## config.mk

```make
export PLATFORM = asap7
export DESIGN_NAME = ddr2_read_return_flat
export DESIGN_NICKNAME = d
export VERILOG_FILES = /design/src/rtl/ddr2_read_return_if.sv /design/src/rtl/ddr2_read_return.sv /design/src/flat_wrapper.sv
export SDC_FILE = /design/constraint.sdc
export NUM_CORES = 1
export LEC_CHECK = 0
export BUFFER_PORTS_ARGS = -buffer_cell BUFx4_ASAP7_75t_R
export CAP_MARGIN = 15
export CORE_ASPECT_RATIO = 1.4
export CORE_MARGIN = 0.5
export CORE_UTILIZATION = 48
export CORNER = TC
export DETAILED_ROUTE_END_ITERATION = 7
export PLACE_DENSITY_LB_ADDON = 0.12
export SYNTH_ARGS = -nofsm -noshare
export SYNTH_HDL_FRONTEND = slang
export SYNTH_SLANG_ARGS = --single-unit
```

## constraint.sdc

```tcl
# times in ps, capacitances in fF
create_clock -name clk -period 195 [get_ports clk]
set_input_delay 29.25 -clock clk [delete_from_list [all_inputs] [get_ports clk]]
set_output_delay 29.25 -clock clk [all_outputs]
set_load 3 [all_outputs]
```

## src/rtl/ddr2_read_return_if.sv

```systemverilog
// Read-issue, capture-buffer and return-stream signals of the DDR2 read-return sequencer.
// The slave side is the sequencer; the master side is the issue path, capture buffer and return sink.
interface ddr2_read_return_if #(
    parameter int TAG_W = 4
);
    logic             rd_issue_valid;
    logic [TAG_W-1:0] rd_issue_tag;
    logic             rd_issue_ready;
    logic             listen;
    logic [2:0]       read_ptr;
    logic [15:0]      buf_dout;
    logic             rd_valid;
    logic             rd_ready;
    logic [15:0]      rd_data;
    logic [TAG_W-1:0] rd_tag;
    logic             rd_last;
    logic             overrun;
    logic             busy;

    modport master (
        output rd_issue_valid, rd_issue_tag, buf_dout, rd_ready,
        input  rd_issue_ready, listen, read_ptr, rd_valid, rd_data, rd_tag, rd_last, overrun, busy
    );

    modport slave (
        input  rd_issue_valid, rd_issue_tag, buf_dout, rd_ready,
        output rd_issue_ready, listen, read_ptr, rd_valid, rd_data, rd_tag, rd_last, overrun, busy
    );
endinterface

```

## src/rtl/ddr2_read_return.sv

```systemverilog
// DDR2 read-return sequencer: times the capture-buffer listen pulse after each read issue,
// then drains the 8 captured beats into a tagged valid/ready stream.
module ddr2_read_return #(
    parameter int READ_LAT = 5,
    parameter int TAG_W    = 4
) (
    input  logic               clk,
    input  logic               reset,
    ddr2_read_return_if.slave  bus
);
    typedef logic [TAG_W-1:0] tag_t;

    logic [2:0]          space_q, space_d;
    logic [READ_LAT-1:0] dly_vld_q, dly_vld_d;
    tag_t                dly_tag_q [READ_LAT];
    tag_t                dly_tag_d [READ_LAT];
    logic                cap_active_q, cap_active_d;
    logic [2:0]          cap_idx_q, cap_idx_d;
    tag_t                cap_tag_q, cap_tag_d;
    logic                drn_active_q, drn_active_d;
    logic [2:0]          drn_idx_q, drn_idx_d;
    tag_t                drn_tag_q, drn_tag_d;
    logic                overrun_q, overrun_d;

    logic       ready_s;
    logic       accept_s;
    logic       listen_s;
    logic       xfer_s;
    logic       cap_edge_s;
    logic [2:0] cap_slot_s;
    logic       handoff_s;
    logic       ovr_s;

    assign ready_s    = !reset && (space_q == 3'd0);
    assign accept_s   = bus.rd_issue_valid && ready_s;
    assign listen_s   = dly_vld_q[READ_LAT-1];
    assign xfer_s     = drn_active_q && bus.rd_ready;
    // The slot written at the coming edge: 0 on the listen cycle, then cap_idx+1.
    assign cap_edge_s = listen_s || cap_active_q;
    assign cap_slot_s = listen_s ? 3'd0 : (cap_idx_q + 3'd1);
    assign handoff_s  = cap_active_q && (cap_idx_q == 3'd6);
    assign ovr_s      = cap_edge_s && drn_active_q &&
                        ((drn_idx_q < cap_slot_s) || ((drn_idx_q == cap_slot_s) && !xfer_s));

    // Issue spacing counter and the issue-to-listen delay line.
    always_comb begin
        space_d = space_q;
        if (accept_s) begin
            space_d = 3'd7;
        end else if (space_q != 3'd0) begin
            space_d = space_q - 3'd1;
        end else begin
            space_d = space_q;
        end
        dly_vld_d    = '0;
        dly_vld_d[0] = accept_s;
        dly_tag_d[0] = bus.rd_issue_tag;
        for (int i = 1; i < READ_LAT; i++) begin
            dly_vld_d[i] = dly_vld_q[i-1];
            dly_tag_d[i] = dly_tag_q[i-1];
        end
    end

    // Capture tracking and drain state, including overrun flush and handoff.
    always_comb begin
        cap_active_d = cap_active_q;
        cap_idx_d    = cap_idx_q;
        cap_tag_d    = cap_tag_q;
        if (listen_s) begin
            cap_active_d = 1'b1;
            cap_idx_d    = 3'd0;
            cap_tag_d    = dly_tag_q[READ_LAT-1];
        end else if (cap_active_q) begin
            cap_idx_d = cap_idx_q + 3'd1;
            if (cap_idx_q == 3'd6) begin
                cap_active_d = 1'b0;
            end else begin
                cap_active_d = 1'b1;
            end
        end else begin
            cap_active_d = 1'b0;
        end

        drn_active_d = drn_active_q;
        drn_idx_d    = drn_idx_q;
        drn_tag_d    = drn_tag_q;
        if (xfer_s) begin
            drn_idx_d = drn_idx_q + 3'd1;
            if (drn_idx_q == 3'd7) begin
                drn_active_d = 1'b0;
            end else begin
                drn_active_d = drn_active_q;
            end
        end else begin
            drn_idx_d = drn_idx_q;
        end
        // A stale burst is discarded; a handoff on the same edge still loads the new one.
        if (ovr_s) begin
            drn_active_d = 1'b0;
        end else begin
            drn_active_d = drn_active_d;
        end
        if (handoff_s) begin
            drn_active_d = 1'b1;
            drn_idx_d    = 3'd0;
            drn_tag_d    = cap_tag_q;
        end else begin
            drn_tag_d = drn_tag_q;
        end
        overrun_d = ovr_s;
    end

    // State registers with synchronous reset.
    always_ff @(posedge clk) begin
        if (reset) begin
            space_q      <= 3'd0;
            dly_vld_q    <= '0;
            for (int i = 0; i < READ_LAT; i++) begin
                dly_tag_q[i] <= '0;
            end
            cap_active_q <= 1'b0;
            cap_idx_q    <= 3'd0;
            cap_tag_q    <= '0;
            drn_active_q <= 1'b0;
            drn_idx_q    <= 3'd0;
            drn_tag_q    <= '0;
            overrun_q    <= 1'b0;
        end else begin
            space_q      <= space_d;
            dly_vld_q    <= dly_vld_d;
            for (int i = 0; i < READ_LAT; i++) begin
                dly_tag_q[i] <= dly_tag_d[i];
            end
            cap_active_q <= cap_active_d;
            cap_idx_q    <= cap_idx_d;
            cap_tag_q    <= cap_tag_d;
            drn_active_q <= drn_active_d;
            drn_idx_q    <= drn_idx_d;
            drn_tag_q    <= drn_tag_d;
            overrun_q    <= overrun_d;
        end
    end

    assign bus.rd_issue_ready = ready_s;
    assign bus.listen         = listen_s;
    assign bus.read_ptr       = drn_active_q ? drn_idx_q : 3'd0;
    assign bus.rd_valid       = drn_active_q;
    assign bus.rd_data        = bus.buf_dout;
    assign bus.rd_tag         = drn_tag_q;
    assign bus.rd_last        = drn_active_q && (drn_idx_q == 3'd7);
    assign bus.overrun        = overrun_q;
    assign bus.busy           = (|dly_vld_q) || cap_active_q || drn_active_q;
endmodule

```

## src/flat_wrapper.sv

```systemverilog
// flat-port wrapper written by rule: the top's interface ports become plain ports
module ddr2_read_return_flat 
#(
    parameter int READ_LAT = 5,
    parameter int TAG_W    = 4
)
  (clk, reset, bus_rd_issue_valid, bus_rd_issue_tag, bus_buf_dout, bus_rd_ready, bus_rd_issue_ready, bus_listen, bus_read_ptr, bus_rd_valid, bus_rd_data, bus_rd_tag, bus_rd_last, bus_overrun, bus_busy);
  ddr2_read_return_if #(.TAG_W(TAG_W)) bus_i ();
  input  logic clk;
  input  logic reset;
  input wire logic [$bits(bus_i.rd_issue_valid)-1:0] bus_rd_issue_valid;
  input wire logic [$bits(bus_i.rd_issue_tag)-1:0] bus_rd_issue_tag;
  input wire logic [$bits(bus_i.buf_dout)-1:0] bus_buf_dout;
  input wire logic [$bits(bus_i.rd_ready)-1:0] bus_rd_ready;
  output wire logic [$bits(bus_i.rd_issue_ready)-1:0] bus_rd_issue_ready;
  output wire logic [$bits(bus_i.listen)-1:0] bus_listen;
  output wire logic [$bits(bus_i.read_ptr)-1:0] bus_read_ptr;
  output wire logic [$bits(bus_i.rd_valid)-1:0] bus_rd_valid;
  output wire logic [$bits(bus_i.rd_data)-1:0] bus_rd_data;
  output wire logic [$bits(bus_i.rd_tag)-1:0] bus_rd_tag;
  output wire logic [$bits(bus_i.rd_last)-1:0] bus_rd_last;
  output wire logic [$bits(bus_i.overrun)-1:0] bus_overrun;
  output wire logic [$bits(bus_i.busy)-1:0] bus_busy;
  assign bus_i.rd_issue_valid = bus_rd_issue_valid;
  assign bus_i.rd_issue_tag = bus_rd_issue_tag;
  assign bus_i.buf_dout = bus_buf_dout;
  assign bus_i.rd_ready = bus_rd_ready;
  assign bus_rd_issue_ready = bus_i.rd_issue_ready;
  assign bus_listen = bus_i.listen;
  assign bus_read_ptr = bus_i.read_ptr;
  assign bus_rd_valid = bus_i.rd_valid;
  assign bus_rd_data = bus_i.rd_data;
  assign bus_rd_tag = bus_i.rd_tag;
  assign bus_rd_last = bus_i.rd_last;
  assign bus_overrun = bus_i.overrun;
  assign bus_busy = bus_i.busy;
  ddr2_read_return #(.READ_LAT(READ_LAT), .TAG_W(TAG_W)) u_core (.clk(clk), .reset(reset), .bus(bus_i));
endmodule
```

== Word-level counts from Yosys, hierarchy flattened ==
Memories as Yosys holds them, arrays and structs flattened. A register that Yosys moved wholly into a read port is not among the register bits.
Cells that the tools add are included.
Storage, ports and cells
  register bits after elaboration: 21
  bits in writable memories: 20
  input port bits: 24
  output and inout port bits: 29
  logic and storage cells: 63
  memories: 1
Memory list
  u_core.dly_tag_q: words 5, width 4, read ports 5, clocked after Yosys merged registers in 1, wr ports 5, line ddr2_read_return.sv:15  | tag_t dly_tag_q [READ_LAT];
Cells by class
  add/sub/neg operators: 3
  $lt $le $gt $ge: 1
  equality and inequality tests: 3
  mux-type cells: 19
  bitwise operators: 5
  reduce and logical (&&, ||, !) cells: 23
Operator list (count)
  4-bit two-way mux: 5
  3-bit two-way mux: 4
  1-bit two-way mux: 10
  3-bit nonzero test: 3
  1-bit logical AND: 8
  3-bit by 1-bit adder with 3-bit output, second input constant: 2
  3-bit equality test, second input constant: 2
  1-bit bitwise OR: 5
  5-bit OR reduction: 1
  1-bit logical OR: 4
  2-bit OR reduction: 2
  3-bit equality test: 1
  3-bit zero test: 1
  3-bit < comparator: 1
  3-bit by 1-bit subtractor with 3-bit output, second input constant: 1
  1-bit zero test: 2
  2-bit AND reduction: 1
  2-bit nonzero test: 1

== Logic depth before layout (Yosys ltp) ==
Gate-level depths: netlist (run 1).
  word-level depth: 8
  gate-level depth with buffers: 5
  depth with buffers taken out: 4

== Worst setup path before layout (run 1) ==
No wires, ideal clock.
  path kind: reg-to-reg
  start: reg u_core.cap_idx_q[1]
  end: reg u_core.drn_tag_q[1] (netlist: u_core.bus.rd_tag[1])
  library setup time: 20.1 ps
  arrival time: 189.4 ps
  required time: 174.9 ps
  slack: -14.5 ps
  cell stages (with the launch flop): 6
  path buffers: 2
  period minus slack after synthesis: 209.5 ps
  cell sequence: DFFHQNx1 BUFx6f OR4x1 BUFx3 NAND2x1 OA211x2
On the way
  cells in the longest elaborated chain, start to end: 2
RTL lines
  start, declared: line ddr2_read_return.sv:18  | logic [2:0] cap_idx_q, cap_idx_d;
  start signal, assigned: line ddr2_read_return.sv:135  | cap_idx_q <= cap_idx_d;
  3-bit equality test: line ddr2_read_return.sv:41  | assign handoff_s = cap_active_q && (cap_idx_q == 3'd6);
  1-bit logical AND: line ddr2_read_return.sv:41
  end signal, assigned: line ddr2_read_return.sv:139  | drn_tag_q <= drn_tag_d;
  end, declared: line ddr2_read_return.sv:22  | tag_t drn_tag_q, drn_tag_d;
No other way between the ends.
A chain may end at the register's enable or synchronous reset.

== Worst setup path in the final report (run 1) ==
  start: reg u_core.cap_active_q
  end: out bus_busy
On the way
  cells in the longest elaborated chain, start to end: 2
RTL lines
  start, declared: line ddr2_read_return.sv:17  | logic cap_active_q, cap_active_d;
  start signal, assigned: line ddr2_read_return.sv:134  | cap_active_q <= cap_active_d;
  1-bit logical OR (2 in a row): line ddr2_read_return.sv:152  | assign bus.busy = (|dly_vld_q) || cap_active_q || drn_active_q;
  end, declared: line flat_wrapper.sv:23  | output wire logic [$bits(bus_i.busy)-1:0] bus_busy;
No other way between the ends.

==> reports/summary.md, run 1 <==
The flow ran to the end, but the final reports show violations. The final reports fail on setup timing. The signal on the critical path passes through AND4x1, AND4x1, INVx1, BUFx6f. For the worst setup skew after layout, the log shows 6.78 ps. Kind of path behind the tightest hold check: in -> reg. The worst path arrival time was 215 ps; the power per standard cell area was 14600 nW/um^2. The worst-case IR drop observed on VDD is 4.18 mV. The overflow left after global routing is 0. Counting flops with an async set or reset pin after synthesis yields a share of 0%. Master of the slowest instance on the critical path: DFFHQNx1. The overall power is 0.505 mW, and the number of antenna diodes is 0.

Total of flip-flops plus latches after synthesis: 45. The clock share of power was 36.3%; the global-route wire length before repair was 682 um. Registers are responsible for 55.8% of the overall power. Measured against its own limit, the worst slew margin works out to 72.5%. Detailed routing inserted a total of 1688 vias. The gate count of the mapped netlist was 194. The final layout contains routed wiring with a total length of 419 um.

Derived from the worst setup path, the maximum achievable clock frequency is 4.10 GHz. Summing all placed instances gives a cell area of 30.3 um^2. The finished layout holds 303 standard cells, fillers aside. The number of nets in the synthesized netlist is 218.

For the max-capacitance violation count, the log shows 0. The routed length on M3 was 234 um; the longest individual stage delay on the worst path was 66 ps. The least setup slack across all paths after layout was -48.8 ps; the post-route minimum period was 244 ps. The vertical die dimension is 9.85 um. Data on the critical path is required at its endpoint by 166 ps.

Summed over all nets, the switching power comes to 0.121 mW. The number of sinks handled by clock tree synthesis was 45. The logs give 0 for the number of hold-slack violations in the final timing report and 0.384 mW for the internal power.

The number of buffers inserted during clock tree synthesis came out at 5. The run gives 17 as the number of setup violations in the final report. Commonest register cell after synthesis: DFFHQNx1. The ratio of cells with drive above 1 in the final layout was 48.1%; the leakage dissipation was 38.7 nW. The floorplan step set the die width to 7.32 um.

The pin count of the biggest net entering global routing is 23. The die outline area was 72.1 um^2; the area of all placed cells without fillers was 34.6 um^2. The kind of critical path was reg -> out. The H-tree was split into 2 levels.

Mean cell area of the mapped netlist: 0.138 um^2. The worst-skew pair later-pin latency was 59 ps. The detailed router's first-iteration violation count came out at 40. For the area of the mapped netlist, the log shows 26.9 um^2.

Number of max-slew violations in the final report: 0. In this run the remaining antenna-violating nets after routing total 0. The count of boundary I/O pins was 53.

The area growth from synthesis to layout is 28.9%. For this configuration, the core starts out at a cell density of 49.6%. The floorplan has 32 rows.

Once detailed placement completed, the half-perimeter wirelength came to 274 um. The routed design uses 19 um of M4 wire. The floorplan step defined a core boundary enclosing 54.1 um^2.

Dividing the detail-routed via count by the number of cells gives 5.57. Setup repair after global routing could not meet its margin everywhere. At the pin with the least slew margin, the transition time is 88.1 ps.

Net switching is 23.9% of the power. The clock-pin slew on the worst setup and hold paths is 47 ps, and the yosys synthesis warning count is 1. The clock passes through at most 2 buffers. The ratio of final minimum period to clock period is 125%. The tools report the nature of the critical path startpoint as a flop.

Port buffering added 20 buffers. The first detailed-routing pass took 4 iterations. Cell with the most instances on the worst path: AND4x1. The post-synthesis sequential area ratio came out at 48.9%.

After detailed placement, the design holds a cell count of 268. TritonCTS built the clock tree. For the M2 wire length, the log shows 140 um. STA classifies the critical path endpoint as an output port. At the end of the flow, the number of nets in the layout was 262.

The root buffer cell was BUFx2. The via count of the first global-routing pass was 1684; the per-cell routed wire length was 1.38 um. The overall routing resource usage was 7.70%; the number of distinct standard cells referenced by the synthesized netlist was 29. After detailed routing, the number of remaining DRC violations is 0. For the combinational group share of total power, the log shows 7.9%. Routability-driven placement finished with a final weighted congestion of 0.497.

The maximum fanout count along the critical path is 2.
==> worst max-delay path, delay by kind of cell, from the launching register on <==
family                 cells  cell delay [ps]
flip-flops                 1               66
AND/OR/NAND/NOR            2               62
buffers and inverters      2               29
==> synthesized netlist by cell type, types with 2 or more instances <==
cell	count	area share, %
OA211x2	11	4.8
BUFx2	24	6.5
AOI21x1	3	1.3
AND3x1	4	1.3
BUFx6f	2	1.1
AND4x1	8	3.0
OA21x2	4	1.5
AND2x2	7	2.3
NAND2x1	11	3.6
OR3x1	5	1.6
OA31x2	2	1.6
OAI21x1	3	1.3
DFFHQNx1	45	49
INVx1	19	3.1
OR2x2	2	0.65
XOR2x2	3	1.8
BUFx3	4	1.3
OR4x1	2	0.76
NOR2x1	25	8.1
==> worst paths after layout <==
| check | start | end | slack [ps] | depth (start not counted) |
|---|---|---|---|---|
| max reg2reg | u_core.cap_idx_q[0] | u_core.bus.rd_valid | -23 | 5 |
| max | u_core.cap_active_q | bus_busy | -49 | 4 |
| min reg2reg | u_core.dly_tag_q[0][0] | u_core.dly_tag_q[1][0] | 42 | 1 |
| min | bus_rd_ready | u_core.drn_idx_q[0] | 0.4 | 3 |
==> per-layer routing <==
metal / vias to the layer above / share of wire (%) / global-route usage [%]
M1: 696 / - / -
M2: 881 / 33 / 14.2
M3: 59 / 56 / 16.6
M4: 34 / 4.5 / 2.61
M5: 18 / 5.0 / 3.39
M6: 0 / 0.72 / 1.01
M7: - / 0 / 0
==> cells by family (layout without fill, tap and decap cells) <==
logic type / Yosys count / after routing / share of synthesized area (%)
xor+xnor: 4 / 4 / 2.39
buf+inv: 51 / 96 / 12.6
compound gates: 28 / 28 / 13.5
simple gates: 66 / 66 / 22.6
flops: 45 / 45 / 48.9
==> state kept, by name (all words and copies together) (netlist names) <==
register	cells
u_core.drn_idx_q	3
u_core.cap_tag_q	4
u_core.cap_active_q	1
u_core.dly_vld_q	5
u_core.dly_tag_q	20
u_core.bus.rd_valid	1
u_core.bus.rd_tag	4
u_core.space_q	3
u_core.cap_idx_q	3
u_core.bus.overrun	1
==> through the flow <==
step | TNS (ps) | hold slack [ps] | util [%] | worst slack (ps)
floorplan | -34.4 | 35.3 | - | -10.9
global placement | -37.0 | 49.0 | 55.9 | -10.5
detailed placement | -56.0 | 49.1 | 55.9 | -16.1
CTS | -329 | 0.601 | 62.1 | -51.7
global route | -458 | -0.287 | 64.0 | -58.6
finish | -337 | 0.380 | 64.0 | -48.8
==> power groups by stage <==
stage / logic (mW) / clock network [mW] / registers [mW]
3_3_place_gp: 0.0335 / 0 / 0.295
2_1_floorplan: 0.0318 / 0 / 0.296
6_report: 0.0401 / 0.183 / 0.282
5_1_grt: 0.0417 / 0.192 / 0.282
4_1_cts: 0.0399 / 0.185 / 0.282
3_5_place_dp: 0.0342 / 0 / 0.295
==> layout by cell type, fill, tap and decap left out, types with 2 or more instances in the layout <==
master and instances:
INVx3 3, OAI21x1 3, OA31x2 2, AND3x1 4, OR3x1 5, AOI21x1 3, OA211x2 11, BUFx4f 2
BUFx3 33, BUFx2 10, AND4x1 8, INVx1 17, OR4x1 2, OR2x2 2, DFFHQNx1 44, BUFx6f 18
XOR2x2 3, OA21x2 4, BUFx4 10, NOR2x2 3, NAND2x1 11, AND2x2 7, NOR2x1 22
==> timing repair <==
action,4_1_cts,5_1_grt
setup buffers,15,8
hold buffers,5,0
setup endpoints to repair,18,23
pin swaps,9,6
resized for setup,26,10
hold endpoints to repair,5,0
==> layout make-up <==
class	instances	area, um^2
Fill cell	287	19.5
Sequential cell	45	13.1
Multi-Input combinational cell	98	10.5
Timing Repair Buffer	68	7.13
Tap cell	64	1.87
Inverter	20	0.948
Clock buffer	6	0.802
Clock inverter	2	0.219
Power figures use the tool's default switching activity.
==> run 2: changes to the inputs <==
--- a/config.mk
+++ b/config.mk
@@ -5,6 +5,7 @@
 export SDC_FILE = /design/constraint.sdc
 export NUM_CORES = 1
 export LEC_CHECK = 0
+export ABC_AREA = 1
 export BUFFER_PORTS_ARGS = -buffer_cell BUFx4_ASAP7_75t_R
 export CAP_MARGIN = 15
 export CORE_ASPECT_RATIO = 1.4
==> reports/summary.md, run 2 <==
The run finished, with violations left. The final reports fail on setup timing. In this run the worst hold path is classified as in -> reg. Global routing used 2.34% of the available M4 tracks. The type of element capturing the critical path is an output port. The run gives 0.130 mW as the switching power.

The cell with the most instances on the worst path was BUFx6f. The logs give 24 for the number of distinct standard cells referenced by the synthesized netlist and 358 um for the detailed-route wire length. The clock network accounts for 27.0% of the total power. The core region is 53.2 um^2.

The number of max-slew violations in the final report came out at 0. The least setup slack across all paths after layout was -39.3 ps; the post-route minimum period was 234 ps. In the final layout, the registers with the most flip-flops are u_core.dly_tag_q (20), u_core.dly_vld_q (5).

The first global-routing pass estimated 608 um of wire. The number of I/O port buffers works out to 20. In this run the core area contains 32 standard-cell rows. The tools report the remaining antenna violation count as 0. TritonCTS created 5 clock buffers.

The tools report the routed length on M3 as 206 um. The register with the most flip-flops in the layout has 20 of them. The critical path crosses 4 cells after its start point. Grouping stages by cell kind, the critical path spends the most delay in flip-flops. The overflow left after global routing is 0. Of all nets on the critical path, the largest fanout is 6.

The longest individual stage delay on the worst path is 61 ps. Compared with the post-synthesis result, the final layout area differs by 25.8%. In this run, placement finished with an instance count of 262. The number of antenna diodes in the final layout is 0. Entering global routing, the biggest net connects 31 pins. The global routing's busiest layer is M3. The commonest register cell after synthesis was DFFHQNx1. The post-layout net count is 250, and the worst-skew pair later-pin latency is 56 ps. The per-cell routed wire length is 1.23 um, and the count of boundary I/O pins is 53.

The floorplan step defined a die boundary enclosing 70.6 um^2. The synthesized netlist occupies a cell area of 26.2 um^2. Wire segments on M4 add up to 18 um in the final route. The logs give 57.7% for the part of the power in registers and 0.521 for the final estimated routing congestion in global placement. Dominant cell type by area after synthesis: DFFHQNx1. The placement-stage worst setup slack came out at -25.6 ps. After routing, the total negative slack on setup checks comes to -348 ps. Measured against its own limit, the worst slew margin works out to 78.6%. Across the VDD grid, the largest voltage drop is 3.23 mV. The most common cell after layout, fill and taps aside is DFFHQNx1. Excluding fillers, the count of instances in the completed layout stands at 291. Combinational logic is responsible for 15.3% of the overall power.

In the post-synthesis netlist, the cell with the most instances is DFFHQNx1. STA classifies the critical path startpoint as a flop. Max-cap violations in this run came to 0. The power per standard cell area is 15600 nW/um^2, and the ratio of cells with drive above 1 in the final layout is 44.5%. u_core.dly_tag_q holds more flip-flops than any other register. A synthesized cell averages 0.140 um^2. At the end of the flow the core is filled with cells to 62.0%. The logs give 17 for the number of setup violations in the final report and 205 ps for the worst path arrival time. The number of hold-slack violations in the final timing report is 0, and the worst-case register-to-register setup slack is -31 ps. The number of cells traversed by the worst register-to-register path is 7. The worst setup skew after layout was 6.29 ps; the global routing usage on M2 was 11.7%.

The logs give 5.48 ps for the hold slack and 35.6 nW for the leakage dissipation. Master of the slowest instance on the critical path: DFFHQNx1. Setup repair after global routing could not meet its margin everywhere. The worst setup path is of the reg -> out kind.

Of the total power, the share spent switching nets is 25.3%. Summing the sequential cell areas from Yosys gives 50.0% of the chip area. The total of flip-flops plus latches after synthesis is 45. The top cell types in the final layout, fill and taps aside, are DFFHQNx1, BUFx3, NOR2x1. After legalization and detailed placement, the total HPWL measured 262 um. The overall routing resource usage is 6.90%. The most critical setup path has its startpoint at u_core.bus.rd_valid.

Of the available clock period, the critical path in the final layout requires 120%. After synthesis, the largest area contributor takes up 50.0% of total cell area. The via count was 1453.

When the netlist entered floorplanning its net count stood at 212. The average vias per placed instance is 4.99. Capturing instance or port of the critical path: bus_busy. The first detailed-routing pass took 2 iterations.

Reg-to-reg critical path endpoint: u_core.bus.rd_valid. The via count of the first global-routing pass is 1538, and the gate count of the mapped netlist is 188. The die is 9.75 um tall.

Clock tree synthesis found a total of 45 sinks. For this run, the top clock speed supported by timing is 4.27 GHz. The run gives 117 um as the M2 wire length.

Walking the worst path, the cells encountered are BUFx6f, AND4x1, NAND2x1, BUFx6f. The internal power of the cells totals 0.384 mW. The longest clock path from root to sink contains 2 buffers. The tools report the M3 track utilization from global routing as 16.1%. The tools report the yosys synthesis warning count as 1. Yosys attributes the largest share of cell area to DFFHQNx1, NOR2x1, BUFx2.

The initial standard-cell utilization of the core is 49.3%. The floorplan step set the die width to 7.25 um. At the pin with the least slew margin, the transition time is 68.4 ps. The data required time of the worst path came out at 166 ps. Source of the worst hold timing path: reset.

The number of buffers and inverters on the critical path was 2; the clock-pin slew on the worst setup and hold paths was 43 ps. CTS built an H-tree with a depth of 2. By count the netlist is led by DFFHQNx1, NOR2x1, BUFx2. After detailed routing, the number of remaining DRC violations is 0. After the first detailed-routing iteration, the DRC count stood at 22. TritonCTS built the clock tree. In this run the clock root is driven by a BUFx2. The reg-to-reg critical path startpoint is u_core.cap_idx_q[0]. Of all flip-flops after synthesis, the portion carrying an async set or reset was 0%.
## run 2: timing repair
item | CTS | global route
hold buffers | 5 | 0
hold endpoints to repair | 5 | 0
pin swaps | 11 | 9
setup buffers | 14 | 3
endpoints found under the setup margin | 17 | 25
resized for setup | 20 | 9
## run 2: power groups by stage
stage	registers [mW]	clock network, mW	logic (mW)
floorplan	0.311	0	0.0572
global placement	0.310	0	0.0639
detailed placement	0.310	0	0.0646
CTS	0.296	0.141	0.0786
global route	0.297	0.148	0.0820
finish	0.296	0.139	0.0788
## run 2: per-stage QoR
step,power (mW),cell area [um^2]
5_1_grt,0.527,33.0
6_report,0.514,33.0
4_1_cts,0.516,32.5
2_1_floorplan,0.368,26.3
3_3_place_gp,0.374,29.6
3_5_place_dp,0.375,29.6
## run 2: layout make-up
class                           count  area, um^2
Inverter                           20        1.02
Sequential cell                    45        13.1
Clock inverter                      1       0.117
Multi-Input combinational cell     97        10.2
Clock buffer                        7       0.598
Tap cell                           64        1.87
Fill cell                         282        20.2
Timing Repair Buffer               57        6.09
## run 2: worst min-delay path by stage
stage	slack (ps)	endpoint	depth (start not counted)
final	5	u_core.cap_idx_q[0]	3
after global routing	4	u_core.cap_idx_q[0]	3
after CTS	9	u_core.cap_idx_q[0]	3
after detailed placement	49	u_core.dly_tag_q[2][2]	1
after global placement	49	u_core.dly_tag_q[1][3]	1
after floorplan	35	u_core.dly_vld_q[0]	1
## run 2: metal layers
layer  vias up  share of wire [%]
M2         743                 33
M5          16                3.4
M6           0                1.1
M4          27                5.0
M1         639                  -
M3          28                 58
M7           -                  0
## run 2: cells by family after synthesis
group / Yosys count / synth area share [%]
AOI/OAI and AO/OA: 31 / 12.6
xor gates and xnor gates: 4 / 2.45
buffers and inverters: 46 / 11.7
DFF: 45 / 50.0
and+or+nand+nor: 62 / 23.2
## run 2: worst reg2reg max path, delay by kind of cell, from the launching register on
family | cells | stage delay [ps]
AO/OA/AOI/OAI | 3 | 46
XOR/XNOR | 1 | 31
flip-flops | 1 | 87
AND/OR/NAND/NOR | 3 | 51
==> run 3: changes to the inputs <==
--- a/config.mk
+++ b/config.mk
@@ -13,7 +13,7 @@
 export CORE_UTILIZATION = 48
 export CORNER = TC
 export DETAILED_ROUTE_END_ITERATION = 7
-export PLACE_DENSITY_LB_ADDON = 0.12
+export PLACE_DENSITY_LB_ADDON = 0.15
 export SYNTH_ARGS = -nofsm -noshare
 export SYNTH_HDL_FRONTEND = slang
 export SYNTH_SLANG_ARGS = --single-unit
==> constraint.sdc (replaced) <==
# times in ps, capacitances in fF
create_clock -name clk -period 210 [get_ports clk]
set_input_delay 31.5 -clock clk [delete_from_list [all_inputs] [get_ports clk]]
set_output_delay 31.5 -clock clk [all_outputs]
set_load 3 [all_outputs]
==> reports/summary.md, run 3 (synthesis results as in run 2) <==
Setup repair after global routing could not meet its margin everywhere. The worst-skew pair later-pin latency is 56 ps. STA classifies the critical path endpoint as an output port. Including well taps, the total number of placed cells is 257.

Entering global routing, the biggest net connects 25 pins. Measured on the finished design, the core utilization comes to 62.1%. The tools report the number of standard cells in the final layout excluding fillers as 285. Of the available clock period, the critical path in the final layout requires 112%. STA classifies the critical path startpoint as a flop. Setup violations remaining at the end of the flow were counted as 8. Global routing finished with a remaining overflow of 0. In the final layout, the registers with the most flip-flops are u_core.dly_tag_q (20), u_core.dly_vld_q (5).

Routability-driven placement finished with a final weighted congestion of 0.521. The tools report the max-capacitance violation count as 0. In this run the vertical extent of the chip is 9.75 um. Clock-pin slew on the worst setup and hold paths: 43 ps. The critical path is of the reg -> out type. Per report_power, the sequential group accounts for 49.1% of the total. The routed design uses 205 um of M3 wire. The run gives 45 as the number of sinks handled by clock tree synthesis. The most common cell after layout, fill and taps aside is DFFHQNx1.

The run gives 1545 as the via count of the first global-routing pass. The M2 wire length was 115 um. For the overall power, the log shows 0.562 mW.

The checks that failed: setup timing. For the finished layout, the period the worst path requires is 234 ps. Data on the critical path arrives at its endpoint at 203 ps. Global routing used 6.99% of the available tracks across all layers. The least setup slack across all paths after layout was -24.3 ps.

The largest register by flop count is u_core.dly_tag_q. After detailed routing, the average wire length per cell comes to 1.25 um. Wires add up to 357 um. TritonCTS built the clock tree. Cells with a size suffix above 1 make up 43.0% of the layout.

The run finished, with violations left. After detailed routing, the number of remaining DRC violations is 0. In this run the core area contains 32 standard-cell rows. After legalization and detailed placement, the total HPWL measured 259 um. During placement, the flow inserted port buffers numbering 20. Headroom to the max-slew limit came out at 82.1%. The run gives 34.9 nW as the leakage dissipation. For the number of max-slew violations in the final report, the log shows 0. After detailed routing, the number of vias per cell comes to 5.16. The floorplan step defined a core boundary enclosing 53.2 um^2. For the count of boundary I/O pins, the log shows 53. The tools report the root buffer cell as BUFx2. Maximum fanout count along the critical path: 4. Clock skew on the completed layout was measured at 5.61 ps. The global-route wire length before repair is 617 um, and the floorplan die width is 7.25 um. The number of buffers inserted during clock tree synthesis was 5; the fmax was 4.27 GHz. In the layout the commonest cells are DFFHQNx1, NOR2x1, BUFx3. For the first-pass iteration count of the detailed router, the log shows 2. The tools report the data required time of the worst path as 179 ps. The area growth from synthesis to layout is 25.9%. Net switching is 21.8% of the power.

For the pin with the worst max-slew slack, the measured transition is 57.4 ps. In this run the power spent charging and discharging nets is 0.123 mW. Wire segments on M4 add up to 20 um in the final route. Of the total power, combinational logic draws 14.1%. CTS built an H-tree with a depth of 2.

The worst vdd rail ir drop was 4.42 mV. For the maximum number of buffers from clock root to sink, the log shows 2. Across all hold checks on the routed design, the worst slack comes to 4.17 ps. The initial utilization of the core area, before any placement, comes to 49.3%. Internal power: 0.439 mW.

The min-delay analysis places its worst path in the category in -> reg. The power per standard cell area is 17000 nW/um^2, and the remaining antenna violation count is 0. Number of flip-flops in the largest register: 20. The via count came out at 1470. The clock share of power was 36.7%.

For this run, the post-layout net count is 244. Summing all placed instances gives a cell area of 29.2 um^2. The die outline area is 70.6 um^2, and the detailed router's first-iteration violation count is 17. Once layout is done, the placed cells without fillers occupy 33.0 um^2.

The number of hold-slack violations in the final timing report was 0. 0 antenna diodes ended up in the layout.
run 3: final timing paths:
kind / start / to / slack, ps / cells after the start
max: u_core.bus.rd_valid / bus_busy / -24 / 4
min: bus_rd_ready / u_core.drn_idx_q[0] / 4 / 3
max reg2reg: u_core.cap_idx_q[0] / u_core.bus.rd_valid / -9 / 7
min reg2reg: u_core.dly_tag_q[1][3] / u_core.dly_tag_q[2][3] / 44 / 1
run 3: power by group through the flow:
stage | clock, mW | combinational (mW) | sequential [mW]
2_1_floorplan | 0 | 0.0531 | 0.289
3_3_place_gp | 0 | 0.0552 | 0.289
3_5_place_dp | 0 | 0.0567 | 0.290
4_1_cts | 0.209 | 0.0695 | 0.275
5_1_grt | 0.213 | 0.0826 | 0.277
6_report | 0.206 | 0.0795 | 0.276
run 3: area by class of cell:
class / instances / area (um^2)
sequential: 45 / 13.2
timing repair buffer: 51 / 5.38
multi-input combinational: 97 / 10.3
clock buffer: 8 / 1.31
fill: 273 / 20.2
inverter: 20 / 1.02
tap: 64 / 1.87
run 3: worst max-delay path, cell delays in order, from the launching register on:
cell and delay, ps:
DFFHQNx1 61, BUFx6f 22, AND4x1 32, NAND2x1 12, BUFx6f 19
run 3: timing repair:
action                                 4_1_cts  5_1_grt
setup endpoints to repair                   15       14
pin swaps                                    7        9
setup buffers                               12        2
hold buffers                                 6        0
resized for setup                           20        7
endpoints found under the hold margin       11        0
run 3: stage by stage:
stage	setup slack, ps	setup TNS (ps)
finish	-24.3	-122
global route	-31.2	-181
CTS	-27.2	-142
detailed placement	-12.2	-12.8
global placement	-5.18	-5.18
floorplan	1.20	0
run 3: metal layers:
metal	share of wire, %	global-route usage, %	vias to the layer above
M1	-	-	627
M2	32	12.6	760
M3	57	15.6	42
M4	5.6	2.21	27
M5	3.6	2.70	14
M6	0.84	1.03	0
M7	0	0	-
